===== src/rtl/oclib_uart_tx_arb.sv =====
// Round-robin arbiter feeding one 8N1 UART transmitter; a grant is held for a whole message.
// Optional owner-idle timeout enabled by defining OCLIB_UART_TX_ARB_TIMEOUT_EN.
module oclib_uart_tx_arb #(
    parameter int unsigned ClockHz       = 100000000,
    parameter int unsigned Baud          = 115200,
    parameter int unsigned Requesters    = 4,
    parameter int unsigned TimeoutCycles = 65536
) (
    input  logic                            clock,
    input  logic                            reset,
    input  logic [Requesters-1:0]           reqValid,
    input  logic [Requesters*8-1:0]         reqData,
    input  logic [Requesters-1:0]           reqLast,
    output logic [Requesters-1:0]           reqReady,
    output logic                            tx,
    output logic                            grantValid,
    output logic [$clog2(Requesters)-1:0]   grantId
);

    localparam int unsigned IdW       = $clog2(Requesters);
    localparam int unsigned BitCycles = ClockHz / Baud;
    localparam int unsigned CycW      = (BitCycles > 1) ? $clog2(BitCycles) : 1;

    if (Requesters < 2 || Requesters > 8 || TimeoutCycles < 1) begin : g_bad_param
        $error("oclib_uart_tx_arb: Requesters must be 2..8 and TimeoutCycles >= 1");
    end

    typedef enum logic [1:0] {IDLE, LOCKED, SEND} state_e;

    state_e          state_q, state_d;
    logic [IdW-1:0]  grant_id_q, grant_id_d;
    logic [IdW-1:0]  ptr_q, ptr_d;
    logic            last_q, last_d;
    logic [9:0]      shift_q, shift_d;
    logic [3:0]      bit_q, bit_d;
    logic [CycW-1:0] cyc_q, cyc_d;
    logic [IdW-1:0]  winner;
    logic            accept;

`ifdef OCLIB_UART_TX_ARB_TIMEOUT_EN
    localparam int unsigned ToW = $clog2(TimeoutCycles + 1);
    logic [ToW-1:0]  to_cnt_q, to_cnt_d;
`endif

    // ptr_q holds the index the next search starts from (last grant + 1)
    always_comb begin
        int unsigned idx;
        logic        found;
        winner = ptr_q;
        found  = 1'b0;
        idx    = 0;
        for (int unsigned i = 0; i < Requesters; i++) begin
            idx = 32'(ptr_q) + i;
            if (idx >= Requesters) idx = idx - Requesters;
            if (!found && reqValid[IdW'(idx)]) begin
                winner = IdW'(idx);
                found  = 1'b1;
            end
        end
    end

    assign accept     = (state_q == LOCKED) && reqValid[grant_id_q];
    assign tx         = (state_q == SEND) ? shift_q[0] : 1'b1;
    assign grantValid = (state_q != IDLE);
    assign grantId    = grant_id_q;

    always_comb begin
        reqReady = '0;
        if (state_q == LOCKED) reqReady[grant_id_q] = 1'b1;
    end

    always_comb begin
        state_d    = state_q;
        grant_id_d = grant_id_q;
        ptr_d      = ptr_q;
        last_d     = last_q;
        shift_d    = shift_q;
        bit_d      = bit_q;
        cyc_d      = cyc_q;
`ifdef OCLIB_UART_TX_ARB_TIMEOUT_EN
        to_cnt_d   = '0;
`endif
        case (state_q)
            IDLE: begin
                if (|reqValid) begin
                    grant_id_d = winner;
                    ptr_d      = (winner == IdW'(Requesters - 1)) ? '0 : winner + 1'b1;
                    state_d    = LOCKED;
                end
            end
            LOCKED: begin
                if (accept) begin
                    shift_d = {1'b1, reqData[{grant_id_q, 3'b000} +: 8], 1'b0};
                    last_d  = reqLast[grant_id_q];
                    bit_d   = '0;
                    cyc_d   = '0;
                    state_d = SEND;
                end
`ifdef OCLIB_UART_TX_ARB_TIMEOUT_EN
                else begin
                    to_cnt_d = to_cnt_q + 1'b1;
                    if (to_cnt_d == ToW'(TimeoutCycles)) state_d = IDLE;
                end
`endif
            end
            SEND: begin
                if (cyc_q == CycW'(BitCycles - 1)) begin
                    cyc_d = '0;
                    if (bit_q == 4'd9) begin
                        state_d = last_q ? IDLE : LOCKED;
                    end else begin
                        bit_d   = bit_q + 1'b1;
                        shift_d = {1'b1, shift_q[9:1]};
                    end
                end else begin
                    cyc_d = cyc_q + 1'b1;
                end
            end
            default: state_d = IDLE;
        endcase
    end

    always_ff @(posedge clock) begin
        if (reset) begin
            state_q    <= IDLE;
            grant_id_q <= '0;
            ptr_q      <= '0;
            last_q     <= 1'b0;
            shift_q    <= '1;
            bit_q      <= '0;
            cyc_q      <= '0;
`ifdef OCLIB_UART_TX_ARB_TIMEOUT_EN
            to_cnt_q   <= '0;
`endif
        end else begin
            state_q    <= state_d;
            grant_id_q <= grant_id_d;
            ptr_q      <= ptr_d;
            last_q     <= last_d;
            shift_q    <= shift_d;
            bit_q      <= bit_d;
            cyc_q      <= cyc_d;
`ifdef OCLIB_UART_TX_ARB_TIMEOUT_EN
            to_cnt_q   <= to_cnt_d;
`endif
        end
    end

endmodule


===== config.mk =====
export PLATFORM = asap7
export DESIGN_NAME = oclib_uart_tx_arb
export DESIGN_NICKNAME = d
export VERILOG_FILES = /design/src/rtl/oclib_uart_tx_arb.sv
export SDC_FILE = /design/constraint.sdc
export NUM_CORES = 1
export LEC_CHECK = 0
export ABC_CLOCK_PERIOD_IN_PS = 350
export BUFFER_PORTS_ARGS = -buffer_cell BUFx2_ASAP7_75t_R
export CORE_AREA = 0.5 0.5 8.1 8.3
export CORNER = BC
export CTS_BUF_LIST = BUFx4_ASAP7_75t_R BUFx8_ASAP7_75t_R
export CTS_CLUSTER_SIZE = 28
export DETAILED_ROUTE_END_ITERATION = 8
export DIE_AREA = 0 0 8.6 8.8
export GPL_TIMING_DRIVEN = 0
export MAX_ROUTING_LAYER = M5
export PLACE_DENSITY = 0.88
export SKIP_CTS_REPAIR_TIMING = 1
export SLEW_MARGIN = 20
export SYNTH_ARGS = -nofsm -noshare
export SYNTH_HDL_FRONTEND = slang
export SYNTH_SLANG_ARGS = --single-unit

===== constraint.sdc =====
# times in ps, capacitances in fF
create_clock -name clock -period 350 [get_ports clock]
set_input_delay 17.5 -clock clock [delete_from_list [all_inputs] [get_ports clock]]
set_output_delay 17.5 -clock clock [all_outputs]
set_load 1 [all_outputs]

# == Yosys cells after proc, flatten, opt, wreduce, memory -nomap -nowiden ==
# Index checks and enable logic that the tools add are counted.
# word_totals
register_bits,31
inputBits,42
output_inout_bits,8
elab_cells,100
# classes
add_sub_neg,10
magnitude_cmp,10
n_eq_ne,10
shifts,1
n_mux,45
reduce_logical,17
# ops
operator,n
two-way mux 10 bit,5
one-hot mux 10 bit (2 select lines),2
indexed part select 32 x 6 -> 8 bit,1
two-way mux 2 bit,13
two-way mux 4 bit,4
"less-than comparator 2 x 3 -> 1 bit, second input constant",5
binary-select mux 1 bit (select 2 bit),6
two-way mux 1 bit,12
"adder 10 x 1 -> 10 bit, second input constant",1
"== test 10 bit, second input constant",1
">= comparator 3 bit, second input constant",3
one-hot mux 4 bit (2 select lines),1
AND reduction 4 bit,2
"subtractor 2 x 1 -> 2 bit, second input constant",4
"adder 2 x 2 -> 3 bit, second input constant",2
"!= test 2 bit, second input constant",3
one-hot mux 2 bit (3 select lines),1
AND reduction 2 bit,3
logical AND 1 bit,5
"adder 4 x 1 -> 4 bit, second input constant",1
"== test 2 bit, second input constant",2
"== test 4 bit, second input constant",1
"!= test 2 x 1 -> 1 bit, second input constant",2
nonzero test 2 bit,2
9 further kinds,11

# == Logic depth before layout (Yosys ltp) ==
# Gate-level depths: netlist of run 1.
# logic_depth
word_depth,16
ltp_mapped,8
mapped_depth_nobuf,6

# == Least setup slack after synthesis of run 1 ==
# Ideal clock, no wire load.
# synth_timing
path_type,flip-flop to flip-flop
from,register grant_id_q[0] (netlist: grantId[0])
to,register shift_q[8]
setup_ps,7.1
t_arrival_ps,205.7
path_slack_ps,137.2
stages_incl_launch_ff,9
synth_period_minus_slack_ps,212.8
cell_sequence,DFFHQNx1 > BUFx6f > NAND2x1 > OA211x2 > OR4x2 > OA21x2 > BUFx6f > OR5x1 > AO21x2
# synth_via
elab_chain_len,5
# synth_lines
element,line_no,rtl
"start, declared",31,"logic [IdW-1:0] grant_id_q, grant_id_d;"
"start signal, assigned",137,grant_id_q <= grant_id_d;
"parallel branches: the longest is 5 deep, another holds indexed part select 32 x 6 -> 8 bit",--,
"end signal, assigned",140,shift_q <= shift_d;
"end, declared",34,"logic [9:0] shift_q, shift_d;"
# Several ways; the timed one is not identified. The select of a mux whose other input is x is not followed.
# A chain may end at the register's enable or synchronous reset.

# == Final worst setup path of run 1 ==
# layout_timing
from,register cyc_q[0]
to,register shift_q[8]
# layout_via
elab_chain_len,3
# layout_lines
element,line_no,rtl
"start, declared",36,"logic [CycW-1:0] cyc_q, cyc_d;"
"start signal, assigned",142,cyc_q <= cyc_d;
== test 10 bit,107,if (cyc_q == CycW'(BitCycles - 1)) begin
!= test 2 x 1 -> 1 bit (no source line),--,
AND reduction 4 bit (no source line),--,
# Every way passes these cells.

==> results.tsv, run 1 <==
stage	metric	value	unit
setup_path	end_kind	flip-flop	
routing	dr.pass1.iters	4	
routing	vias_per_cell	6.778	
timing	setup_viol	0	
synth	synthArstFlopShare	0	%
synth	synth_top_area_share	28.50	%
finish	antenna_cells	0	
setup_path	required	388	ps
finish	fillers	308	
synth	synthFlopType	DFFHQNx1	
synth	synth_area_leaders	DFFHQNx1 29%, NAND2x1 9.4%, OA211x2 7.2%	
routing	wl	610	microns
global_routing	grt_first_pass_wirelength	988	microns
placed_design	dpl.cell_count	376	
synth	syn_inst	273	
setup_path	worstPathCellList	NOR2x1 > AND5x1 > AOI21x1 > OA21x2 > BUFx6f > OR5x1 > AO21x2	
placed_design	portBuffers	47	
setup_path	arrival	262	ps
flow_run	max-cap-violations	0	
power	max-vdd-ir-drop	0.004849	V
cts	cts_root_buf	BUFx4	
finish	layout.cells.non_filler	383	
setup_path	worstSetupStartpointType	flip-flop	
finish	nNetsFinal	369	
synth	syn-cell-area	30.69	sq um
setup_path	crit_fanout	10	
finish	seqCellArea	8.748	sq um
cts	clk_path_buf_depth	2	
synth	syn_nets	315	
timing	fin_skew	2.417	ps
routing	dr.first_iter.drc_count	44	
timing	final_max_slew_viol_count	0	
placed_design	gp_congestion	0.5624	
cts	cts.sinks	30	
hold_path	hp-class	input port to flip-flop	
placed_design	place_ws	127.3	ps
timing	max_freq	4.456	GHz
power	p_per_area	22110	mW/mm^2
cts	cts-buffers-inserted	5	
global_routing	groute.usage.overall	13.09	%
timing	hold_viol	0	
routing	route.detailed.drc	0	
timing	relSlewSlack	79.24	%
setup_path	path_buf_inv	1	
synth	yosys.area.top_type	DFFHQNx1	
setup_path	cpPeakStageDelay	52	ps
timing	min_period	224.4	ps
synth	yosysSeqAreaShare	28.50	%
setup_path	path_class	flip-flop to flip-flop	
synth	ys_types	30	
placed_design	dp_hpwl	467	microns
timing	setup_tns	0	ps
routing	antenna_left	0	
synth	synth_common_cells	35 x INVx1, 33 x NAND2x1, 30 x DFFHQNx1	
cts	h-tree-depth	2	
floorplan	die_area	75.68	sq um
floorplan	ios	50	
timing	hold_slack	8.563	ps
timing	worst_slack	125.6	ps
routing	wl_per_cell	1.593	microns
cts	clock_latency	41	ps
cts	cts_tree	built	
setup_path	critical_path.slowest_cell	DFFHQNx1	
floorplan	core	57.15	sq um
timing	grt_setup_unrepaired	no	
synth	avgSynthCellArea	0.1124	sq um
timing	worstMarginPinSlew	66.44	ps
timing	fin_crit_sh	64.12	%
synth	ys_ff_latch	30	
power	leakage	22.88	nW
floorplan	dieWidth	8.600	microns
synth	synth_warnings	1	
routing	num_vias	2596	
global_routing	grt_max_degree	11	
synth	post-synth-top-count-cell	INVx1	
cts	clk_pin_slew	14	ps
setup_path	cpLargestDelayFamily	simple AND/OR/NAND/NOR gates	
outcome	status	completed	
floorplan	fp-row-count	28	
floorplan	die_y	8.800	microns
global_routing	grt-ovfl-total	0	
floorplan	start_util	53.70	%
finish	drive_gt1_share	38.84	%
finish	area_growth	18.81	%
finish	multi_input_area	18.79	sq um
global_routing	grt_pass1_vias	2428	
-- final timing paths --
kind	startpoint	endpoint	slack, ps	cells after the start
setup / recovery	cyc_q[0]$_SDFFE_PP0P_	shift_q[8]$_SDFFE_PP1P_	126	7
hold / removal	reset	bit_q[3]$_SDFFE_PP0P_	9	3
setup reg to reg	cyc_q[0]$_SDFFE_PP0P_	shift_q[8]$_SDFFE_PP1P_	126	7
hold reg to reg	cyc_q[9]$_SDFFE_PP0P_	cyc_q[9]$_SDFFE_PP0P_	46	2
-- worst register-to-register path, stage delays in order (launching register included) --
cell and delay (ps):
DFFHQNx1 52, NOR2x1 19, AND5x1 35, AOI21x1 26, OA21x2 28, BUFx6f 16, OR5x1 30, AO21x2 17
-- sequential cells by signal (all words and copies together), names as in the netlist --
name     cells
ptr_q        2
last_q       1
grantId      2
shift_q      9
cyc_q       10
state_q      2
bit_q        4
-- stage by stage --
| step | power [W] | utilization (%) | area [sq um] |
|---|---|---|---|
| floorplan | 0.0006511 | - | 30.69 |
| global placement | 0.0007110 | 62.55 | 35.75 |
| detailed placement | 0.0007169 | 62.55 | 35.75 |
| CTS | 0.0008047 | 63.80 | 36.46 |
| global route | 0.0008302 | 63.80 | 36.46 |
| finish | 0.0008063 | 63.80 | 36.46 |
-- routing by layer --
metal,wire [microns],up-vias,track usage [%]
M1,-,1049,-
M3,292,161,19.46
M2,237,1342,22.24
M5,32,0,4.025
M4,47,44,3.439
M7,0,-,-
M6,0,0,-
-- layout make-up --
cell class              instances  area share, %
inverters                      36          4.398
repair buffers                 47          9.396
plain buffers                  18          4.238
flip-flops and latches         30          23.99
clock buffers                   7          1.959
multi-input cells             189          51.54
well taps                      56          4.478
-- cells by family (layout without fill, tap and decap cells) --
| logic type | Yosys count | count (layout) | synth area share (%) |
|---|---|---|---|
| buffers and inverters | 54 | 108 | 10.26 |
| AO/OA/AOI/OAI | 80 | 80 | 28.98 |
| XOR/XNOR | 1 | 1 | 0.5226 |
| AND/OR/NAND/NOR | 108 | 108 | 31.73 |
| flip-flops | 30 | 30 | 28.50 |
-- report_power, final --
| group | internal, W | leakage [nW] | total, W | switching, W |
|---|---|---|---|---|
| clock network | 0.0000476 | 0.533 | 0.0000914 | 0.0000438 |
| registers | 0.000195 | 4.60 | 0.000229 | 0.0000334 |
| logic | 0.000243 | 17.8 | 0.000486 | 0.000244 |
-- placed cells by master (no fill, tap or decap), drive strengths merged --
master  netlist  layout
AOI211        1       1
OR4           9       9
AOI21        10      10
XNOR2         1       1
DFFHQN       30      30
INV          36      36
AOI221        1       1
OR5           1       1
NAND3         1       1
NAND2        33      33
AO32          4       4
BUF          18      72
AND3         11      11
OR2          12      12
AND2         13      13
OA211        19      19
OA21          7       7
NOR2          8       8
AO221         6       6
OAI21         9       9
AO21         23      23
AND4          1       1
OR3          18      18
AND5          1       1
Note: power is estimated with default switching activity, not from simulation.
==> inputs of run 2 (changes only) <==
Settings changed: ABC_CLOCK_PERIOD_IN_PS 350 to 190, CORE_AREA 0.5 0.5 8.1 8.3 to 0.5 0.5 8.3 8.5, DIE_AREA 0 0 8.6 8.8 to 0 0 8.8 9, PLACE_DENSITY 0.88 to 0.87.
Clock period 350 ps to 190 ps, I/O delays scaled along.
==> results.tsv, run 2 (synthesized netlist as in run 1, its figures left out) <==
stage	metric	value	unit	change
outcome	status	finished with violations		was completed
outcome	failed_checks	hold timing, setup timing		
timing	fin_skew	2.379	ps	was 2.417 ps
cts	h-tree-depth	2		unchanged
finish	drive_gt1_share	42.52	%	was 38.84%
routing	wl_per_cell	1.682	microns	was 1.593 microns
finish	final_common_cell	BUFx2		unchanged
placed_design	portBuffers	47		unchanged
setup_path	cpPeakStageDelay	45	ps	was 52 ps
routing	dr.pass1.iters	4		unchanged
global_routing	grt_pass1_vias	2350		was 2,428
global_routing	use_m3	19.30	%	was 19.46%
routing	vias_per_cell	6.845		was 6.778
global_routing	groute.usage.overall	12.86	%	was 13.09%
placed_design	dp_hpwl	477.9	microns	was 467 microns
floorplan	dieWidth	8.800	microns	was 8.600 microns
finish	nNetsFinal	382		was 369
finish	fin_area	38.16	sq um	was 36.46 sq um
power	p_per_area	42680	mW/mm^2	was 22,110 mW/mm^2
setup_path	crit_path_frequent_cell	BUFx6f		
power	leakage	24.85	nW	was 22.88 nW
setup_path	crit_fanout	8		was 10
finish	layout_common_cells	60 x BUFx2, 35 x INVx1, 31 x NAND2x1, 29 x DFFHQNx1, 22 x AO21x1		was 59 x BUFx2, 35 x INVx1, 33 x NAND2x1, 30 x DFFHQNx1, 22 x AO21x1
timing	final_max_slew_viol_count	0		unchanged
timing	max_freq	4.544	GHz	was 4.456 GHz
hold_path	hp-class	input port to flip-flop		unchanged
routing	num_vias	2731		was 2,596
global_routing	grt-ovfl-total	0		unchanged
routing	wl	671	microns	was 610 microns
finish	multi_input_area	18.92	sq um	was 18.79 sq um
timing	fin_crit_sh	115.8	%	was 64.12%
floorplan	core	60.46	sq um	was 57.15 sq um
routing	antenna_left	0		unchanged
routing	dr.first_iter.drc_count	50		was 44
finish	top_regs	cyc_q x10, shift_q x9, bit_q x4		unchanged
timing	hold_slack	-0.1640	ps	was 8.563 ps
setup_path	arrival	259	ps	was 262 ps
cts	clock_latency	41	ps	about the same
routing	route.detailed.drc	0		unchanged
setup_path	worstPathCellList	BUFx6f > NAND2x1 > OA211x2 > OR4x2 > OA21x2 > BUFx6f > OR5x1 > AO21x2		was NOR2x1 > AND5x1 > AOI21x1 > OA21x2 > BUFx6f > OR5x1 > AO21x2
setup_path	cpLargestDelayFamily	simple AND/OR/NAND/NOR gates		unchanged
finish	antenna_cells	0		unchanged
cts	cts-buffers-inserted	5		unchanged
cts	cts.sinks	30		unchanged
global_routing	busiest_layer	M2		unchanged
cts	clk_path_buf_depth	2		unchanged
timing	min_period	220.1	ps	was 224.4 ps
floorplan	ios	50		unchanged
global_routing	grt_max_degree	11		unchanged
placed_design	place_ws	-31.43	ps	was 127.3 ps
floorplan	die_area	79.20	sq um	was 75.68 sq um
cts	clk_pin_slew	15	ps	was 14 ps
cts	cts_root_buf	BUFx4		unchanged
setup_path	worstSetupStartpointType	flip-flop		unchanged
power	max-vdd-ir-drop	0.01137	V	was 0.004849 V
timing	setup_viol	24		was 0
floorplan	die_y	9	microns	was 8.800 microns
placed_design	gp_congestion	0.5780		was 0.5624
global_routing	grt_first_pass_wirelength	988	microns	unchanged
global_routing	grt_use_m4	2.717	%	was 3.439%
finish	seqCellArea	8.763	sq um	was 8.748 sq um
flow_run	max-cap-violations	0		unchanged
floorplan	fp-row-count	29		was 28
timing	worst_slack	-30.08	ps	was 125.6 ps
timing	worstMarginPinSlew	51.14	ps	was 66.44 ps
power	p_total	0.001629	W	was 0.0008063 W
setup_path	required	229	ps	was 388 ps
setup_path	end_kind	flip-flop		unchanged
timing	relSlewSlack	84.02	%	was 79.24%
timing	hold_viol	1		was 0
cts	cts_tree	built		unchanged
setup_path	critical_path.slowest_cell	DFFHQNx1		unchanged
finish	regMostFlops	cyc_q		unchanged
timing	grt_setup_unrepaired	yes		was no
setup_path	path_buf_inv	2		was 1
global_routing	use_m2	22.24	%	about the same
floorplan	start_util	50.76	%	was 53.70%
finish	fillers	306		was 308
finish	largest_reg_flops	10		unchanged
placed_design	placed_area	35.88	sq um	was 35.75 sq um
setup_path	path_class	flip-flop to flip-flop		unchanged
finish	area_growth	24.32	%	was 18.81%
run 2: changes by cell type in the layout (fill, tap and decap cells not counted), moves of 2 or more:
cell / previous run / this run
NAND2x2: 0 / 2
BUFx6f: 2 / 6
BUFx3: 3 / 11
NAND2x1: 33 / 31
run 2: metrics by stage:
stage / setup TNS, ps / hold slack [ps] / util [%] / instances
2_1_floorplan: -197.9 / 40.81 / - / 273
3_3_place_gp: -436.5 / 42.36 / 59.34 / 378
3_5_place_dp: -459.5 / 43.08 / 59.34 / 378
4_1_cts: -389.5 / -0.1244 / 60.74 / 386
5_1_grt: -511.0 / 0.3860 / 63.11 / 399
6_report: -448.4 / -0.1640 / 63.11 / 399
run 2: path summary, 6_finish.rpt:
check	startpoint	to	slack, ps	depth (start not counted)
worst max-delay path	grantId[0]$_SDFFE_PP0P_	shift_q[8]$_SDFFE_PP1P_	-30	8
worst min-delay path	reset	bit_q[3]$_SDFFE_PP0P_	-0.2	3
worst max register to register	grantId[0]$_SDFFE_PP0P_	shift_q[8]$_SDFFE_PP1P_	-30	8
worst min register to register	cyc_q[9]$_SDFFE_PP0P_	cyc_q[9]$_SDFFE_PP0P_	47	2
run 2: cell type report:
cell class	count	area share, %
clock inverter	1	0.1528
inverter	36	4.203
timing repair buffer	60	12.34
sequential	30	22.97
clock buffer	7	2.063
tap	58	4.433
multi-input combinational	189	49.60
buffer	18	4.241
run 2: power by group:
group | switching [W] | total, W | internal [W] | leakage [nW]
combinational | 0.000487 | 0.00102 | 0.000532 | 19.6
sequential | 0.0000631 | 0.000423 | 0.000360 | 4.64
clock | 0.0000856 | 0.000186 | 0.000100 | 0.641
total | 0.000636 | 0.00163 | 0.000993 | 24.9
run 2: metal layers:
| metal | wire [microns] | vias to the layer above | share of wire, % |
|---|---|---|---|
| M6 | 0 | 0 | 0 |
| M3 | 320 | 184 | 48 |
| M2 | 241 | 1427 | 36 |
| M4 | 74 | 44 | 11 |
| M7 | 0 | - | 0 |
| M1 | - | 1076 | - |
| M5 | 35 | 0 | 5.2 |
run 2: worst reg2reg max path, stage delays in order (launching register included):
cell	delay, ps
DFFHQNx1	45
BUFx6f	19
NAND2x1	8
OA211x2	27
OR4x2	38
OA21x2	21
BUFx6f	16
OR5x1	29
AO21x2	17
==> inputs of run 3 (changes only) <==
Settings changed: CELL_PAD_IN_SITES_DETAIL_PLACEMENT set to 1, CELL_PAD_IN_SITES_GLOBAL_PLACEMENT set to 1, CORE_AREA 0.5 0.5 8.3 8.5 to 0.5 0.5 6.9 13.4, DIE_AREA 0 0 8.8 9 to 0 0 7.4 13.9, PLACE_DENSITY 0.87 to 0.86.
==> results.tsv, run 3 (synthesized netlist as in run 1, its figures left out) <==
stage	metric	value	unit	change
finish	largest_reg_flops	10		unchanged
global_routing	grt_max_degree	11		unchanged
setup_path	crit_path_frequent_cell	BUFx6f		unchanged
timing	hold_viol	0		was 1
timing	relSlewSlack	85.90	%	was 84.02%
timing	fin_skew	2.392	ps	was 2.379 ps
finish	fillers	616		was 306
routing	wl_m3	424	microns	was 320 microns
power	max-vdd-ir-drop	0.006628	V	was 0.01137 V
routing	route.detailed.drc	0		unchanged
timing	worst_slack	-20.27	ps	was -30.08 ps
routing	dr.pass1.iters	3		was 4
cts	cts_root_buf	BUFx4		unchanged
finish	multi_input_area	19.07	sq um	was 18.92 sq um
hold_path	hp-class	input port to flip-flop		unchanged
cts	clk_pin_slew	16	ps	was 15 ps
finish	final_common_cell	BUFx2		unchanged
cts	clock_latency	41	ps	about the same
cts	clk_path_buf_depth	2		unchanged
routing	wl_per_cell	1.757	microns	was 1.682 microns
timing	worstMarginPinSlew	45.11	ps	was 51.14 ps
power	p_per_area	40570	mW/mm^2	was 42,680 mW/mm^2
routing	vias_per_cell	6.091		was 6.845
finish	area_growth	28.98	%	was 24.32%
finish	seqCellArea	8.777	sq um	was 8.763 sq um
cts	cts_tree	built		unchanged
timing	max_freq	4.756	GHz	was 4.544 GHz
timing	setup_tns	-247.3	ps	was -448.4 ps
finish	drive_gt1_share	43.80	%	was 42.52%
setup_path	crit_fanout	6		was 8
setup_path	path_buf_inv	2		unchanged
finish	nNetsFinal	388		was 382
placed_design	gp_congestion	0.5728		was 0.5780
setup_path	cpPeakStageDelay	43	ps	was 45 ps
placed_design	dp_hpwl	581.9	microns	was 477.9 microns
timing	fin_crit_sh	110.7	%	was 115.8%
global_routing	grt_pass1_vias	2666		was 2,350
setup_path	cpLargestDelayFamily	simple AND/OR/NAND/NOR gates		unchanged
routing	drt-m2-wl	291	microns	was 241 microns
placed_design	portBuffers	47		unchanged
finish	layout_common_cells	58 x BUFx2, 34 x INVx1, 32 x NAND2x1, 28 x DFFHQNx1, 22 x AO21x1		was 60 x BUFx2, 35 x INVx1, 31 x NAND2x1, 29 x DFFHQNx1, 22 x AO21x1
setup_path	required	230	ps	was 229 ps
setup_path	critical_path.slowest_cell	DFFHQNx1		unchanged
setup_path	path_class	flip-flop to flip-flop		unchanged
floorplan	core	80.18	sq um	was 60.46 sq um
routing	wl	775	microns	was 671 microns
floorplan	die_y	13.90	microns	was 9 microns
flow_run	max-cap-violations	0		unchanged
setup_path	worstPathCellList	BUFx6f > NAND2x1 > OA211x2 > OR4x2 > OA21x2 > BUFx6f > OR5x1 > AO21x2		unchanged
finish	top_regs	cyc_q x10, shift_q x9, bit_q x4		unchanged
routing	dr.first_iter.drc_count	63		was 50
routing	num_vias	2686		was 2,731
finish	layout.cells.non_filler	441		was 399
timing	grt_setup_unrepaired	yes		unchanged
floorplan	start_util	38.28	%	was 50.76%
floorplan	dieWidth	7.400	microns	was 8.800 microns
routing	antenna_left	0		unchanged
finish	regMostFlops	cyc_q		unchanged
timing	min_period	210.3	ps	was 220.1 ps
floorplan	die_area	102.9	sq um	was 79.20 sq um
setup_path	worstSetupStartpointType	flip-flop		unchanged
placed_design	dpl.cell_count	414		was 378
floorplan	fp-row-count	47		was 29
power	leakage	25.66	nW	was 24.85 nW
routing	wl_m4	47	microns	was 74 microns
setup_path	arrival	250	ps	was 259 ps
cts	cts.sinks	30		unchanged
timing	setup_viol	22		was 24
global_routing	groute.usage.overall	11.94	%	was 12.86%
timing	final_max_slew_viol_count	0		unchanged
finish	antenna_cells	0		unchanged
setup_path	end_kind	flip-flop		unchanged
global_routing	grt-ovfl-total	0		unchanged
cts	h-tree-depth	2		unchanged
outcome	status	finished with violations		unchanged
cts	cts-buffers-inserted	5		unchanged
floorplan	ios	50		unchanged
outcome	failed_checks	setup timing		was hold timing, setup timing
global_routing	grt_first_pass_wirelength	1198	microns	was 988 microns
==> run 3: cell count changes in the layout (fill, tap and decap cells not counted), moves of 2 or more <==
cell	previous run	this run
BUFx3	11	20
BUFx2	60	58
BUFx6f	6	4
INVx2	1	3
==> run 3: where the power goes <==
| part | total, W | switching [W] | internal (W) |
|---|---|---|---|
| Combinational | 0.00102 | 0.000498 | 0.000524 |
| Clock | 0.000162 | 0.0000932 | 0.0000691 |
| Sequential | 0.000422 | 0.0000611 | 0.000361 |
| Total | 0.00161 | 0.000652 | 0.000954 |
==> run 3: routing by layer <==
layer	part of all wire [%]	track usage, %	vias to the layer above
M5	1.5	1.516	0
M2	38	19.68	1447
M4	6.1	1.677	16
M7	0	-	-
M1	-	-	1089
M3	55	20.85	134
M6	0	-	0
==> run 3: cell type report <==
type | count | area share (%)
clock buffer | 5 | 1.289
clock inverter | 3 | 0.4788
multi-input combinational | 190 | 48.18
tap | 94 | 6.924
buffer | 18 | 4.125
inverter | 36 | 4.088
timing repair buffer | 65 | 12.74
sequential | 30 | 22.17
==> run 3: metrics by stage <==
| step | total power [W] | setup WS, ps | area [sq um] | hold slack, ps | utilization (%) |
|---|---|---|---|---|---|
| floorplan | 0.001204 | -21.57 | 30.76 | 40.81 | - |
| global placement | 0.001323 | -31.89 | 36.93 | 44.31 | 46.06 |
| detailed placement | 0.001340 | -31.67 | 36.93 | 45.25 | 46.06 |
| CTS | 0.001496 | -31.39 | 37.63 | 1.089 | 46.94 |
| global route | 0.001662 | -24.59 | 39.58 | 1.542 | 49.37 |
| finish | 0.001606 | -20.27 | 39.58 | 0.7209 | 49.37 |
==> run 3: path summary, 6_finish.rpt <==
kind                                  end               startpoint  depth (start not counted)  slack [ps]
setup / recovery  shift_q[8]$_SDFFE_PP1P_  grantId[0]$_SDFFE_PP0P_                          8         -20
hold / removal      bit_q[3]$_SDFFE_PP0P_                    reset                          3         0.7
setup reg to reg  shift_q[8]$_SDFFE_PP1P_  grantId[0]$_SDFFE_PP0P_                          8         -20
hold reg to reg     cyc_q[9]$_SDFFE_PP0P_    cyc_q[9]$_SDFFE_PP0P_                          2          46
==> run 3: worst reg2reg max path, stage by stage, from the launching register on <==
cell	delay (ps)
DFFHQNx1	43
BUFx6f	17
NAND2x1	6
OA211x2	27
OR4x2	37
OA21x2	19
BUFx6f	15
OR5x1	29
AO21x2	17
